`src/rtl/sync_debounce_pkg.sv`:
```
// Shared FSM state encodings and elaboration-time helpers for the debouncer.
package sync_debounce_pkg;

    localparam logic [1:0] ST_STABLE_LO = 2'd0;
    localparam logic [1:0] ST_CHECK_HI  = 2'd1;
    localparam logic [1:0] ST_STABLE_HI = 2'd2;
    localparam logic [1:0] ST_CHECK_LO  = 2'd3;

    // Ceiling log2, minimum 1 so a counter is never zero bits wide.
    function automatic int unsigned clog2(input int unsigned v);
        int unsigned r;
        r = 1;
        for (int unsigned i = 1; i < 32; i++) begin
            if ((64'd1 << i) < 64'(v)) begin
                r = i + 1;
            end
        end
        return r;
    endfunction

endpackage

```
`src/rtl/sync_debounce_sat_counter.sv`:
```
// Saturating event counter: clear wins over hold, but an event in the clear cycle is kept.
module sat_counter #(
    parameter int unsigned W = 8
) (
    input  logic         clk,
    input  logic         rst,
    input  logic         clr,
    input  logic         inc,
    output logic [W-1:0] cnt
);

    localparam logic [W-1:0] CNT_MAX = '1;

    logic [W-1:0] cnt_q;
    logic [W-1:0] cnt_d;

    // Next count: clear to 0 (or 1 if an event coincides), else increment until all-ones.
    always_comb begin
        cnt_d = cnt_q;
        if (clr) begin
            cnt_d = inc ? W'(1) : '0;
        end else if (inc && (cnt_q != CNT_MAX)) begin
            cnt_d = cnt_q + W'(1);
        end
    end

    // Count register.
    always_ff @(posedge clk or posedge rst) begin
        if (rst) begin
            cnt_q <= '0;
        end else begin
            cnt_q <= cnt_d;
        end
    end

    assign cnt = cnt_q;

endmodule

```
`src/rtl/sync_debounce.sv`:
```
// Debouncer for an already-synchronized level: clean level, edge pulses, event counters.
module sync_debounce
    import sync_debounce_pkg::*;
#(
    parameter int unsigned DEBOUNCE_CYCLES = 16,
    parameter int unsigned EVT_W           = 8,
    parameter bit          RESET_LEVEL     = 1'b0
) (
    input  logic             clk,
    input  logic             rst,
    input  logic             in_syn,
    input  logic             evt_clr,
    output logic             level_out,
    output logic             rise_pulse,
    output logic             fall_pulse,
    output logic [EVT_W-1:0] rise_cnt,
    output logic [EVT_W-1:0] fall_cnt,
    output logic [EVT_W-1:0] glitch_cnt
);

    localparam int unsigned      RUN_W     = clog2(DEBOUNCE_CYCLES + 1);
    localparam logic [RUN_W-1:0] RUN_LAST  = RUN_W'(DEBOUNCE_CYCLES - 1);
    localparam logic [1:0]       RST_STATE = RESET_LEVEL ? ST_STABLE_HI : ST_STABLE_LO;

    logic [1:0]       state_q, state_d;
    logic [RUN_W-1:0] run_q, run_d;
    logic             level_q, level_d;
    logic             rise_q, rise_d;
    logic             fall_q, fall_d;
    logic             rise_inc_c, fall_inc_c, glitch_inc_c;

    // Next-state, run counter, accepted-edge and event-increment decode.
    always_comb begin
        state_d      = state_q;
        run_d        = run_q;
        level_d      = level_q;
        rise_d       = 1'b0;
        fall_d       = 1'b0;
        rise_inc_c   = 1'b0;
        fall_inc_c   = 1'b0;
        glitch_inc_c = 1'b0;
        case (state_q)
            ST_STABLE_LO: begin
                run_d = '0;
                if (in_syn) begin
                    if (DEBOUNCE_CYCLES == 1) begin
                        state_d    = ST_STABLE_HI;
                        level_d    = 1'b1;
                        rise_d     = 1'b1;
                        rise_inc_c = 1'b1;
                    end else begin
                        state_d = ST_CHECK_HI;
                        run_d   = RUN_W'(1);
                    end
                end
            end
            ST_CHECK_HI: begin
                if (!in_syn) begin
                    state_d      = ST_STABLE_LO;
                    run_d        = '0;
                    glitch_inc_c = 1'b1;
                end else if (run_q == RUN_LAST) begin
                    state_d    = ST_STABLE_HI;
                    run_d      = '0;
                    level_d    = 1'b1;
                    rise_d     = 1'b1;
                    rise_inc_c = 1'b1;
                end else begin
                    run_d = run_q + RUN_W'(1);
                end
            end
            ST_STABLE_HI: begin
                run_d = '0;
                if (!in_syn) begin
                    if (DEBOUNCE_CYCLES == 1) begin
                        state_d    = ST_STABLE_LO;
                        level_d    = 1'b0;
                        fall_d     = 1'b1;
                        fall_inc_c = 1'b1;
                    end else begin
                        state_d = ST_CHECK_LO;
                        run_d   = RUN_W'(1);
                    end
                end
            end
            default: begin
                if (in_syn) begin
                    state_d      = ST_STABLE_HI;
                    run_d        = '0;
                    glitch_inc_c = 1'b1;
                end else if (run_q == RUN_LAST) begin
                    state_d    = ST_STABLE_LO;
                    run_d      = '0;
                    level_d    = 1'b0;
                    fall_d     = 1'b1;
                    fall_inc_c = 1'b1;
                end else begin
                    run_d = run_q + RUN_W'(1);
                end
            end
        endcase
    end

    // FSM, run counter and output registers; reset discards any pending transition.
    always_ff @(posedge clk or posedge rst) begin
        if (rst) begin
            state_q <= RST_STATE;
            run_q   <= '0;
            level_q <= RESET_LEVEL;
            rise_q  <= 1'b0;
            fall_q  <= 1'b0;
        end else begin
            state_q <= state_d;
            run_q   <= run_d;
            level_q <= level_d;
            rise_q  <= rise_d;
            fall_q  <= fall_d;
        end
    end

    sat_counter #(.W(EVT_W)) u_rise_cnt (
        .clk (clk),
        .rst (rst),
        .clr (evt_clr),
        .inc (rise_inc_c),
        .cnt (rise_cnt)
    );

    sat_counter #(.W(EVT_W)) u_fall_cnt (
        .clk (clk),
        .rst (rst),
        .clr (evt_clr),
        .inc (fall_inc_c),
        .cnt (fall_cnt)
    );

    sat_counter #(.W(EVT_W)) u_glitch_cnt (
        .clk (clk),
        .rst (rst),
        .clr (evt_clr),
        .inc (glitch_inc_c),
        .cnt (glitch_cnt)
    );

    assign level_out  = level_q;
    assign rise_pulse = rise_q;
    assign fall_pulse = fall_q;

endmodule

```
`config.mk`:
```
export PLATFORM = asap7
export DESIGN_NAME = sync_debounce
export DESIGN_NICKNAME = d
export VERILOG_FILES = /design/src/rtl/sync_debounce_pkg.sv /design/src/rtl/sync_debounce_sat_counter.sv /design/src/rtl/sync_debounce.sv
export SDC_FILE = /design/constraint.sdc
export NUM_CORES = 1
export LEC_CHECK = 0
export BUFFER_PORTS_ARGS = -buffer_cell BUFx2_ASAP7_75t_R
export CAP_MARGIN = 15
export CELL_PAD_IN_SITES_DETAIL_PLACEMENT = 1
export CELL_PAD_IN_SITES_GLOBAL_PLACEMENT = 1
export CORE_ASPECT_RATIO = 1.5
export CORE_MARGIN = 0.5
export CORE_UTILIZATION = 40
export CORNER = TC
export CTS_CLUSTER_SIZE = 12
export DETAILED_ROUTE_END_ITERATION = 10
export GPL_TIMING_DRIVEN = 0
export PLACE_DENSITY_LB_ADDON = 0.1
export SETUP_SLACK_MARGIN = 10.0
export SYNTH_ARGS = -nofsm -noshare
export SYNTH_HDL_FRONTEND = slang
export SYNTH_HIERARCHICAL = 1
export SYNTH_MINIMUM_KEEP_SIZE = 0
export SYNTH_SLANG_ARGS = --single-unit
```
`constraint.sdc`:
```
# times in ps, capacitances in fF
create_clock -name clk -period 410 [get_ports clk]
set_input_delay 82 -clock clk [delete_from_list [all_inputs] [get_ports clk]]
set_output_delay 82 -clock clk [all_outputs]
set_load 1 [all_outputs]
```
==> impl_metrics.csv, run 1 <==
group,metric,value,unit
power_and_ir_drop,p_per_area,4150,nW/µm²
power_and_ir_drop,vdd_drop_max,1.62,mV
global_routing,grt_max_degree,16,
power_and_ir_drop,seqPwrFrac,42.2,%
global_routing,grt_pass1_wl,817,µm
routing,drc,0,
die,initial_core_util,41.3,%
cts,postCtsSetupBuffers,0,
cts,clockRootBuffer,"BUFx2",
worst_setup_path,worst_path_largest_cell_delay,85,ps
worst_setup_path,end_kind,"flip-flop",
final_layout,fillers,499,
timing,slew_violations,0,
timing,slew_headroom,72.8,%
timing,fin_crit_sh,83.6,%
timing,fin_skew,4.51,ps
power_and_ir_drop,p_sw,0.0435,mW
die,io-pin-count,31,
timing,min_period,343,ps
global_routing,grt_pass1_vias,1942,
routing,vias,1901,
timing,hold_viol_final,0,
power_and_ir_drop,leakage,22.9,nW
worst_setup_path,worstPathRequired,443,ps
die,num_rows,36,
placement,port_buffers,30,
placement,place_area,32.0,µm²
power_and_ir_drop,switching_share,31.9,%
power_and_ir_drop,p_comb_share,9.2,%
placement,dpl.hpwl,366,µm
cts,clkSlewWorstSetupHoldPaths,33,ps
placement,gp_routability_congestion,0.519,
cts,cts_resized,0,
global_routing,gr-total-overflow,0,
cts,cts-buffers-inserted,5,
synthesis,synth_top_flop_cell,"DFFASRHQNx1",
cts,cts_tree,"built",
routing,vias_per_cell,5.71,
power_and_ir_drop,clkPwrFrac,48.5,%
routing,dr.pass1.iters,3,
synthesis,synth_seq_cells,34,
timing,rsz0062_at_grt,"no",
synthesis,async_flop_share,100,%
synthesis,yosys_warnings,35,
final_layout,insertedDiodeCount,0,
synthesis,avgSynthCellArea,0.137,µm²
synthesis,synth_area,26.4,µm²
routing,drtIter0Drc,35,
timing,fin_setup_tns,0,ps
cts,clk_path_buf_depth,2,
routing,routed_wirelength,473,µm
cts,clock_latency,52,ps
synthesis,ys_types,26,
final_layout,synthToLayoutAreaGrowth,24.3,%
final_layout,drive_gt1_share,28.7,%
worst_setup_path,crit_arrival,375,ps
worst_setup_path,setup.worst_path.class,"flip-flop to flip-flop",
timing,max_freq,2920,MHz
synthesis,syn_inst,193,
global_routing,track_usage,7.54,%
power_and_ir_drop,internal_power,0.0928,mW
run_status,status,"completed",
timing,finalSetupViolations,0,
routing,antenna_left,0,
cts,postCtsHoldBufs,0,
synthesis,yosysSeqAreaShare,48.8,%
run,drv_cap,0,
die,core_area,64.0,µm²
cts,clock-sinks,34,
worst_setup_path,crit_path_top_delay_cell,"DFFASRHQNx1",
routing,detail_route.wl_per_cell,1.42,µm
worst_setup_path,path_buf_inv,2,
worst_setup_path,critical_path.cell_chain,"OR4x1 > OR5x1 > INVx1 > INVx1 > OR2x2 > OR3x1 > AOI21x1",
final_layout,nNetsFinal,264,
die,dieArea,83.7,µm²
worst_setup_path,startpoint_type,"flip-flop",
worst_setup_path,crit_fanout,6,
die,die_w,7.64,µm
worst_setup_path,path_delay_family,"simple AND/OR/NAND/NOR gates",
cts,htree_levels,2,
worst_setup_path,cpMostUsedCell,"INVx1",
timing,worst_pin_slew,87.2,ps
die,die_h,11.0,µm
min_path,min_path_type,"primary input to asynchronous set/reset pin",
power_and_ir_drop,p_total,0.136,mW
final_layout,fin_area,32.8,µm²
==> per-stage QoR <==
stage | util [%] | setup WS (ps) | hold WS, ps | cells
6_report | 51.3 | 67.3 | 44.2 | 333
2_1_floorplan | - | 91.5 | 59.0 | 223
3_3_place_gp | 50.0 | 66.9 | 61.8 | 325
3_5_place_dp | 50.0 | 66.2 | 62.4 | 325
5_1_grt | 51.3 | 52.2 | 44.1 | 333
4_1_cts | 51.3 | 64.1 | 44.1 | 333
==> final cells by class <==
type / instances / area, µm² / share of cell area, %
sequential: 34 / 12.9 / 39.2
multi-input combinational: 106 / 11.1 / 33.9
timing repair buffer: 30 / 2.19 / 6.66
inverter: 48 / 2.10 / 6.39
tap: 72 / 2.10 / 6.39
tie: 34 / 1.49 / 4.53
clock buffer: 8 / 0.816 / 2.49
buffer: 1 / 0.146 / 0.444
==> logic make-up (layout without fill, tap and decap cells) <==
kind of cell              after synthesis  after routing  synth area share [%]
DFF                                    34             34                  48.8
and+or+nand+nor                        64             64                  23.0
other                                   4             34                 0.662
buffers and inverters                  49             87                  8.49
xor gates and xnor gates                5              5                  3.20
AOI/OAI and AO/OA                      37             37                  15.9
==> registers in the layout (all words and copies together) (netlist names) <==
register / count
u_fall_cnt/cnt: 8
u_glitch_cnt/cnt: 8
run_q: 5
state_q: 2
rise_pulse: 1
fall_pulse: 1
level_out: 1
u_rise_cnt/cnt: 8
==> power by group through the flow <==
stage	Combinational, mW	Clock [mW]	Sequential [mW]
4_1_cts	0.0126	0.0670	0.0576
2_1_floorplan	0.00943	0	0.0593
6_report	0.0126	0.0661	0.0576
3_3_place_gp	0.0126	0	0.0596
5_1_grt	0.0135	0.0698	0.0576
3_5_place_dp	0.0126	0	0.0596
==> routing by layer <==
metal / routed length, µm / global-route usage [%]
M7: 0 / 0
M6: 0 / 0
M5: 17 / 3.03
M4: 20 / 2.02
M3: 261 / 16.9
M2: 174 / 14.7
==> layout by cell type (no fill, tap or decap) <==
master | netlist | final
OR4x2 | 1 | 1
AOI21x1 | 6 | 6
OA211x2 | 13 | 13
NOR3x1 | 1 | 1
XOR2x2 | 1 | 1
BUFx2 | 0 | 36
OR5x1 | 5 | 5
NAND2x1 | 7 | 7
OR3x1 | 11 | 11
OAI21x1 | 1 | 1
AND5x1 | 1 | 1
AND2x2 | 5 | 5
AOI211x1 | 3 | 3
AND3x1 | 8 | 8
NOR2x1 | 7 | 7
AND3x2 | 3 | 3
OR2x2 | 4 | 4
DFFASRHQNx1 | 34 | 34
OA21x2 | 8 | 8
AND4x1 | 1 | 1
XNOR2x1 | 3 | 3
AO21x1 | 6 | 6
INVx1 | 48 | 48
BUFx6f | 1 | 1
BUFx10 | 0 | 1
BUFx8 | 0 | 1
XNOR2x2 | 1 | 1
TIEHIx1 | 4 | 34
OR4x1 | 10 | 10
==> worst paths after layout <==
path / start / end / slack (ps) / cells after the start
hold / removal: rst / u_rise_cnt/cnt[1] / 44 / 2
hold reg to reg: u_fall_cnt/cnt[7] / u_fall_cnt/cnt[7] / 61 / 1
setup / recovery: run_q[1] / u_fall_cnt/cnt[7] / 67 / 7
min in group clk: evt_clr / u_glitch_cnt/cnt[7] / 59 / 2
max in group asynchronous: rst / run_q[3] / 336 / 2
setup reg to reg: run_q[1] / u_fall_cnt/cnt[7] / 67 / 7
==> synth_stat cells (6+ instances only) <==
master | number | area, µm²
AND3x1 | 8 | 0.700
AO21x1 | 6 | 0.525
AOI21x1 | 6 | 0.700
DFFASRHQNx1 | 34 | 12.9
INVx1 | 48 | 2.10
NAND2x1 | 7 | 0.612
NOR2x1 | 7 | 0.612
OA211x2 | 13 | 1.52
OA21x2 | 8 | 0.816
OR3x1 | 11 | 0.962
OR4x1 | 10 | 1.02
Power figures use the tool's default switching activity.
==> run 2: changes to the inputs <==
- ABC_AREA: unset -> 1
- clock period: 410 -> 320 ps (I/O delays scaled with it)
==> impl_metrics.csv, run 2 <==
group,metric,value,unit
synthesis,synth_top_area_share,39.3,%
min_path,min_path_type,"primary input to asynchronous set/reset pin",
timing,finalSetupViolations,0,
power_and_ir_drop,p_sw,0.0754,mW
cts,htree_levels,2,
die,dieArea,101,µm²
worst_setup_path,end_kind,"flip-flop",
cts,clockRootBuffer,"BUFx4",
placement,place_area,38.6,µm²
routing,antenna_left,0,
synthesis,syn_inst,242,
timing,finalWorstSetupSlack,28.8,ps
final_layout,nNetsFinal,318,
power_and_ir_drop,clkPwrFrac,43.8,%
timing,worst_pin_slew,107,ps
final_layout,final_cells,395,
routing,dr.pass1.iters,3,
timing,min_period,291,ps
final_layout,synthToLayoutAreaGrowth,22.5,%
timing,fin_setup_tns,0,ps
placement,dpl.hpwl,442,µm
synthesis,synth_area,32.8,µm²
routing,detail_route.wl_per_cell,1.43,µm
final_layout,insertedDiodeCount,0,
power_and_ir_drop,vdd_drop_max,1.62,mV
synthesis,synth_top_flop_cell,"DFFASRHQNx1",
cts,clock-sinks,34,
placement,dp_slack,4.44,ps
synthesis,synth_area_leaders,"DFFASRHQNx1 (39%), OAI21x1 (8.5%), NOR2x2 (8.5%)",
cts,cts-buffers-inserted,5,
power_and_ir_drop,p_total,0.224,mW
power_and_ir_drop,internal_power,0.148,mW
synthesis,ys_types,22,
die,initial_core_util,41.3,%
worst_setup_path,crit_fanout,5,
final_layout,fin_area,40.2,µm²
power_and_ir_drop,switching_share,33.7,%
die,die_w,8.39,µm
final_layout,final_common_cell,"INVx1",
die,num_rows,40,
routing,routed_wirelength,566,µm
cts,clk_path_buf_depth,2,
global_routing,grt_pass1_wl,970,µm
final_layout,final_cell_mix,"INVx1 (53), DFFASRHQNx1 (34), TIEHIx1 (34), BUFx2 (31), NAND2x1 (26)",
global_routing,track_usage,7.59,%
worst_setup_path,r2r_start,"run_q[0]",
routing,drtIter0Drc,13,
cts,cts_tree,"built",
worst_setup_path,rr_worst_depth,8,
final_layout,utilization,50.6,%
power_and_ir_drop,p_comb_share,17.4,%
timing,fin_crit_sh,91.0,%
die,die_h,12.1,µm
worst_setup_path,worstPathRequired,357,ps
worst_setup_path,startpoint_type,"flip-flop",
die,core_area,79.3,µm²
synthesis,yosysMostFrequentCell,"INVx1",
run_status,status,"completed",
timing,slew_violations,0,
final_layout,drive_gt1_share,29.8,%
placement,port_buffers,30,
global_routing,grt_pass1_vias,2145,
global_routing,gr-total-overflow,0,
synthesis,avgSynthCellArea,0.135,µm²
synthesis,yosysSeqAreaShare,39.3,%
cts,clock_latency,55,ps
final_layout,fillers,569,
synthesis,synth_seq_cells,34,
timing,hold_viol_final,0,
timing,slew_headroom,66.4,%
cts,clkSlewWorstSetupHoldPaths,21,ps
timing,fin_hold_ws,25.2,ps
routing,vias,2098,
power_and_ir_drop,seqPwrFrac,38.8,%
worst_setup_path,setup.worst_path.class,"flip-flop to flip-flop",
placement,dp_cells,382,
placement,gp_routability_congestion,0.529,
synthesis,yosys_warnings,35,
global_routing,grt_max_degree,13,
die,io-pin-count,31,
routing,vias_per_cell,5.31,
synthesis,async_flop_share,100,%
synthesis,synthTopCellsByCount,"INVx1 (53), DFFASRHQNx1 (34), NAND2x1 (26)",
worst_setup_path,crit_arrival,329,ps
timing,rsz0062_at_grt,"no",
power_and_ir_drop,p_per_area,5570,nW/µm²
worst_setup_path,reg2reg_to,"u_rise_cnt/cnt[7]",
worst_setup_path,rrSetupSlack,29,ps
run,drv_cap,0,
timing,fin_skew,3.26,ps
power_and_ir_drop,leakage,27.8,nW
routing,drc,0,
timing,max_freq,3430,MHz
synthesis,yosysTopAreaCell,"DFFASRHQNx1",
## run 2: cell count changes in the layout (fill, tap and decap cells not counted), moves of 10 or more
cell | before | now
OAI21x1 | 1 | 24
NAND2x1 | 7 | 26
NOR2x2 | 0 | 19
OA211x2 | 13 | 0
NAND3x1 | 0 | 10
OR4x1 | 10 | 0
## run 2: worst max-delay path by stage
stage	startpoint	depth (start not counted)	slack, ps	end
after floorplan	run_q[0]	7	31	u_fall_cnt/cnt[0]
after global placement	run_q[0]	8	3	u_fall_cnt/cnt[6]
after detailed placement	run_q[0]	8	4	u_fall_cnt/cnt[6]
after CTS	run_q[0]	8	12	u_fall_cnt/cnt[6]
after global routing	run_q[0]	8	18	u_rise_cnt/cnt[7]
final	run_q[0]	8	29	u_rise_cnt/cnt[7]
## run 2: area by class of cell
cell class / instances / area [µm²] / share of cell area [%]
sequential: 34 / 12.9 / 32.1
tap: 80 / 2.33 / 5.81
tie: 34 / 1.49 / 3.70
inverter: 61 / 2.84 / 7.08
clock buffer: 8 / 0.962 / 2.40
timing repair buffer: 35 / 2.74 / 6.83
multi-input combinational: 143 / 16.9 / 42.1
## run 2: kinds of logic (layout without fill, tap and decap cells)
group,after synthesis,in the layout,synth area share (%)
AND/OR/NAND/NOR,94,94,32.0
buffers and inverters,61,104,8.67
AO/OA/AOI/OAI,45,45,17.5
flip-flops,34,34,39.3
other,4,34,0.534
XOR/XNOR,4,4,1.96
## run 2: routing by layer
| layer | up-vias | global-route usage, % | wire, µm |
|---|---|---|---|
| M1 | 851 | - | - |
| M2 | 1167 | 16.3 | 216 |
| M3 | 61 | 16.3 | 306 |
| M4 | 19 | 1.64 | 26 |
| M5 | 0 | 2.82 | 16 |
| M6 | 0 | 0 | 0 |
| M7 | - | 0 | 0 |
## run 2: power groups by stage
stage / Combinational (mW) / Clock (mW) / Sequential [mW]
after floorplan: 0.0307 / 0 / 0.0886
after global placement: 0.0383 / 0 / 0.0893
after detailed placement: 0.0385 / 0 / 0.0893
after CTS: 0.0386 / 0.101 / 0.0869
after global routing: 0.0417 / 0.104 / 0.0871
final: 0.0389 / 0.0978 / 0.0868
## run 2: critical path: stages (launching register included)
cell	delay (ps)
DFFASRHQNx1	79
NOR2x2	25
NAND2x2	16
NOR2x2	17
AND3x2	42
INVx1	20
OR3x1	30
OR3x1	30
AOI21x1	13
## run 2: timing repair
item / in CTS / in global routing
setup buffers: 3 / 2
setup endpoints to repair: 7 / 9
hold buffers: 0 / 0
hold endpoints to repair: 0 / 0
pin swaps: 0 / 0
resized for setup: 0 / 2
==> run 3: changes to the inputs <==
- CORE_MARGIN: 0.5 -> unset
==> impl_metrics.csv, run 3 (synthesis results as in run 2) <==
group,metric,value,unit
run_status,status,"completed",
global_routing,grt_pass1_vias,2202,
final_layout,final_common_cell,"INVx1",
timing,fin_hold_ws,26.5,ps
die,core_area,79.3,µm²
global_routing,grt_use_m3,14.2,%
placement,dp_slack,2.15,ps
global_routing,gr-usage-m2,12.3,%
timing,slew_headroom,66.0,%
worst_setup_path,crit_arrival,330,ps
worst_setup_path,reg2reg_to,"u_fall_cnt/cnt[7]",
final_layout,insertedDiodeCount,0,
die,io-pin-count,31,
timing,min_period,295,ps
power_and_ir_drop,switching_share,33.4,%
placement,dpl.hpwl,467,µm
run,drv_cap,0,
timing,worst_pin_slew,109,ps
final_layout,nNetsFinal,319,
power_and_ir_drop,p_sw,0.0744,mW
routing,vias,2088,
routing,routed_wirelength,577,µm
global_routing,grt_busiest_layer,"M3",
global_routing,grt_pass1_wl,987,µm
cts,clock_latency,55,ps
timing,fin_skew,3.90,ps
final_layout,drive_gt1_share,30.1,%
worst_setup_path,setup.worst_path.class,"flip-flop to flip-flop",
cts,htree_levels,2,
worst_setup_path,rr_worst_depth,8,
global_routing,grt_max_degree,13,
timing,slew_violations,0,
timing,finalSetupViolations,0,
final_layout,final_cell_mix,"INVx1 (53), DFFASRHQNx1 (34), TIEHIx1 (34), BUFx2 (31), NAND2x1 (26)",
worst_setup_path,r2r_start,"run_q[0]",
global_routing,gr-total-overflow,0,
timing,rsz0062_at_grt,"no",
cts,clockRootBuffer,"BUFx4",
placement,dp_cells,382,
routing,dr.pass1.iters,2,
cts,clkSlewWorstSetupHoldPaths,22,ps
die,num_rows,40,
die,die_h,13.1,µm
cts,clock-sinks,34,
power_and_ir_drop,p_comb_share,17.5,%
worst_setup_path,crit_fanout,5,
power_and_ir_drop,leakage,28.0,nW
timing,max_freq,3390,MHz
timing,fin_setup_tns,0,ps
die,initial_core_util,41.3,%
die,dieArea,123,µm²
routing,detail_route.wl_per_cell,1.46,µm
timing,fin_crit_sh,92.1,%
routing,drc,0,
final_layout,synthToLayoutAreaGrowth,22.8,%
cts,cts_tree,"built",
placement,gp_routability_congestion,0.533,
global_routing,track_usage,6.31,%
min_path,min_path_type,"primary input to asynchronous set/reset pin",
power_and_ir_drop,seqPwrFrac,39.0,%
global_routing,m4_usage,2.04,%
final_layout,utilization,50.7,%
placement,port_buffers,30,
timing,finalWorstSetupSlack,25.2,ps
timing,hold_viol_final,0,
cts,clk_path_buf_depth,2,
routing,drtIter0Drc,30,
routing,antenna_left,0,
routing,vias_per_cell,5.27,
final_layout,final_cells,396,
worst_setup_path,rrSetupSlack,25,ps
worst_setup_path,startpoint_type,"flip-flop",
power_and_ir_drop,clkPwrFrac,43.5,%
worst_setup_path,end_kind,"flip-flop",
power_and_ir_drop,p_per_area,5530,nW/µm²
cts,postCtsHoldBufs,0,
power_and_ir_drop,internal_power,0.148,mW
cts,cts-buffers-inserted,5,
die,die_w,9.39,µm
power_and_ir_drop,vdd_drop_max,1.70,mV
worst_setup_path,worstPathRequired,355,ps
[run 3: cell count changes in the layout (fill, tap and decap cells not counted)]
| cell | change |
|---|---|
| BUFx3 | +1 |
[run 3: metal layers]
| layer | vias up | wire length [µm] |
|---|---|---|
| M3 | 54 | 314 |
| M2 | 1163 | 212 |
| M6 | 0 | 0 |
| M5 | 0 | 16 |
| M7 | - | 0 |
| M4 | 18 | 33 |
| M1 | 853 | - |
[run 3: layout make-up]
class,count,area (µm²)
Fill cell,572,39.1
Timing Repair Buffer,36,2.83
Tap cell,80,2.33
Inverter,61,2.84
Multi-Input combinational cell,143,16.9
Clock buffer,8,0.962
Sequential cell,34,12.9
Tie cell,34,1.49
[run 3: stage by stage]
step / area (µm²) / total power [mW]
final: 40.2 / 0.223
after detailed placement: 38.6 / 0.128
after global routing: 40.2 / 0.231
after floorplan: 34.1 / 0.119
after global placement: 38.6 / 0.128
after CTS: 40.1 / 0.225
[run 3: timing repair]
item / in CTS / in global routing
cloned: 0 / 0
pin swaps: 0 / 0
setup endpoints to repair: 7 / 6
setup buffers: 5 / 1
resized for setup: 0 / 2
[run 3: power by group through the flow]
stage	Sequential [mW]	Combinational, mW	Clock (mW)
after floorplan	0.0886	0.0307	0
after global placement	0.0893	0.0384	0
after detailed placement	0.0893	0.0386	0
after CTS	0.0869	0.0386	0.0991
after global routing	0.0872	0.0419	0.102
final	0.0868	0.0390	0.0968
[run 3: worst max path at each step]
stage | cells after the start | slack (ps) | startpoint | to
finish | 8 | 25 | run_q[0] | u_fall_cnt/cnt[7]
global route | 8 | 15 | run_q[0] | u_fall_cnt/cnt[7]
CTS | 8 | 12 | run_q[0] | u_rise_cnt/cnt[7]
detailed placement | 7 | 2 | run_q[0] | u_fall_cnt/cnt[0]
global placement | 8 | 2 | run_q[0] | u_fall_cnt/cnt[6]
floorplan | 7 | 31 | run_q[0] | u_fall_cnt/cnt[0]
[run 3: critical path: stages, from the launching register on]
cell and delay [ps]:
DFFASRHQNx1 80, NOR2x2 25, NAND2x2 16, NOR2x2 17, AND3x2 43, INVx1 19
OR3x1 30, OR3x1 29, AOI21x1 12
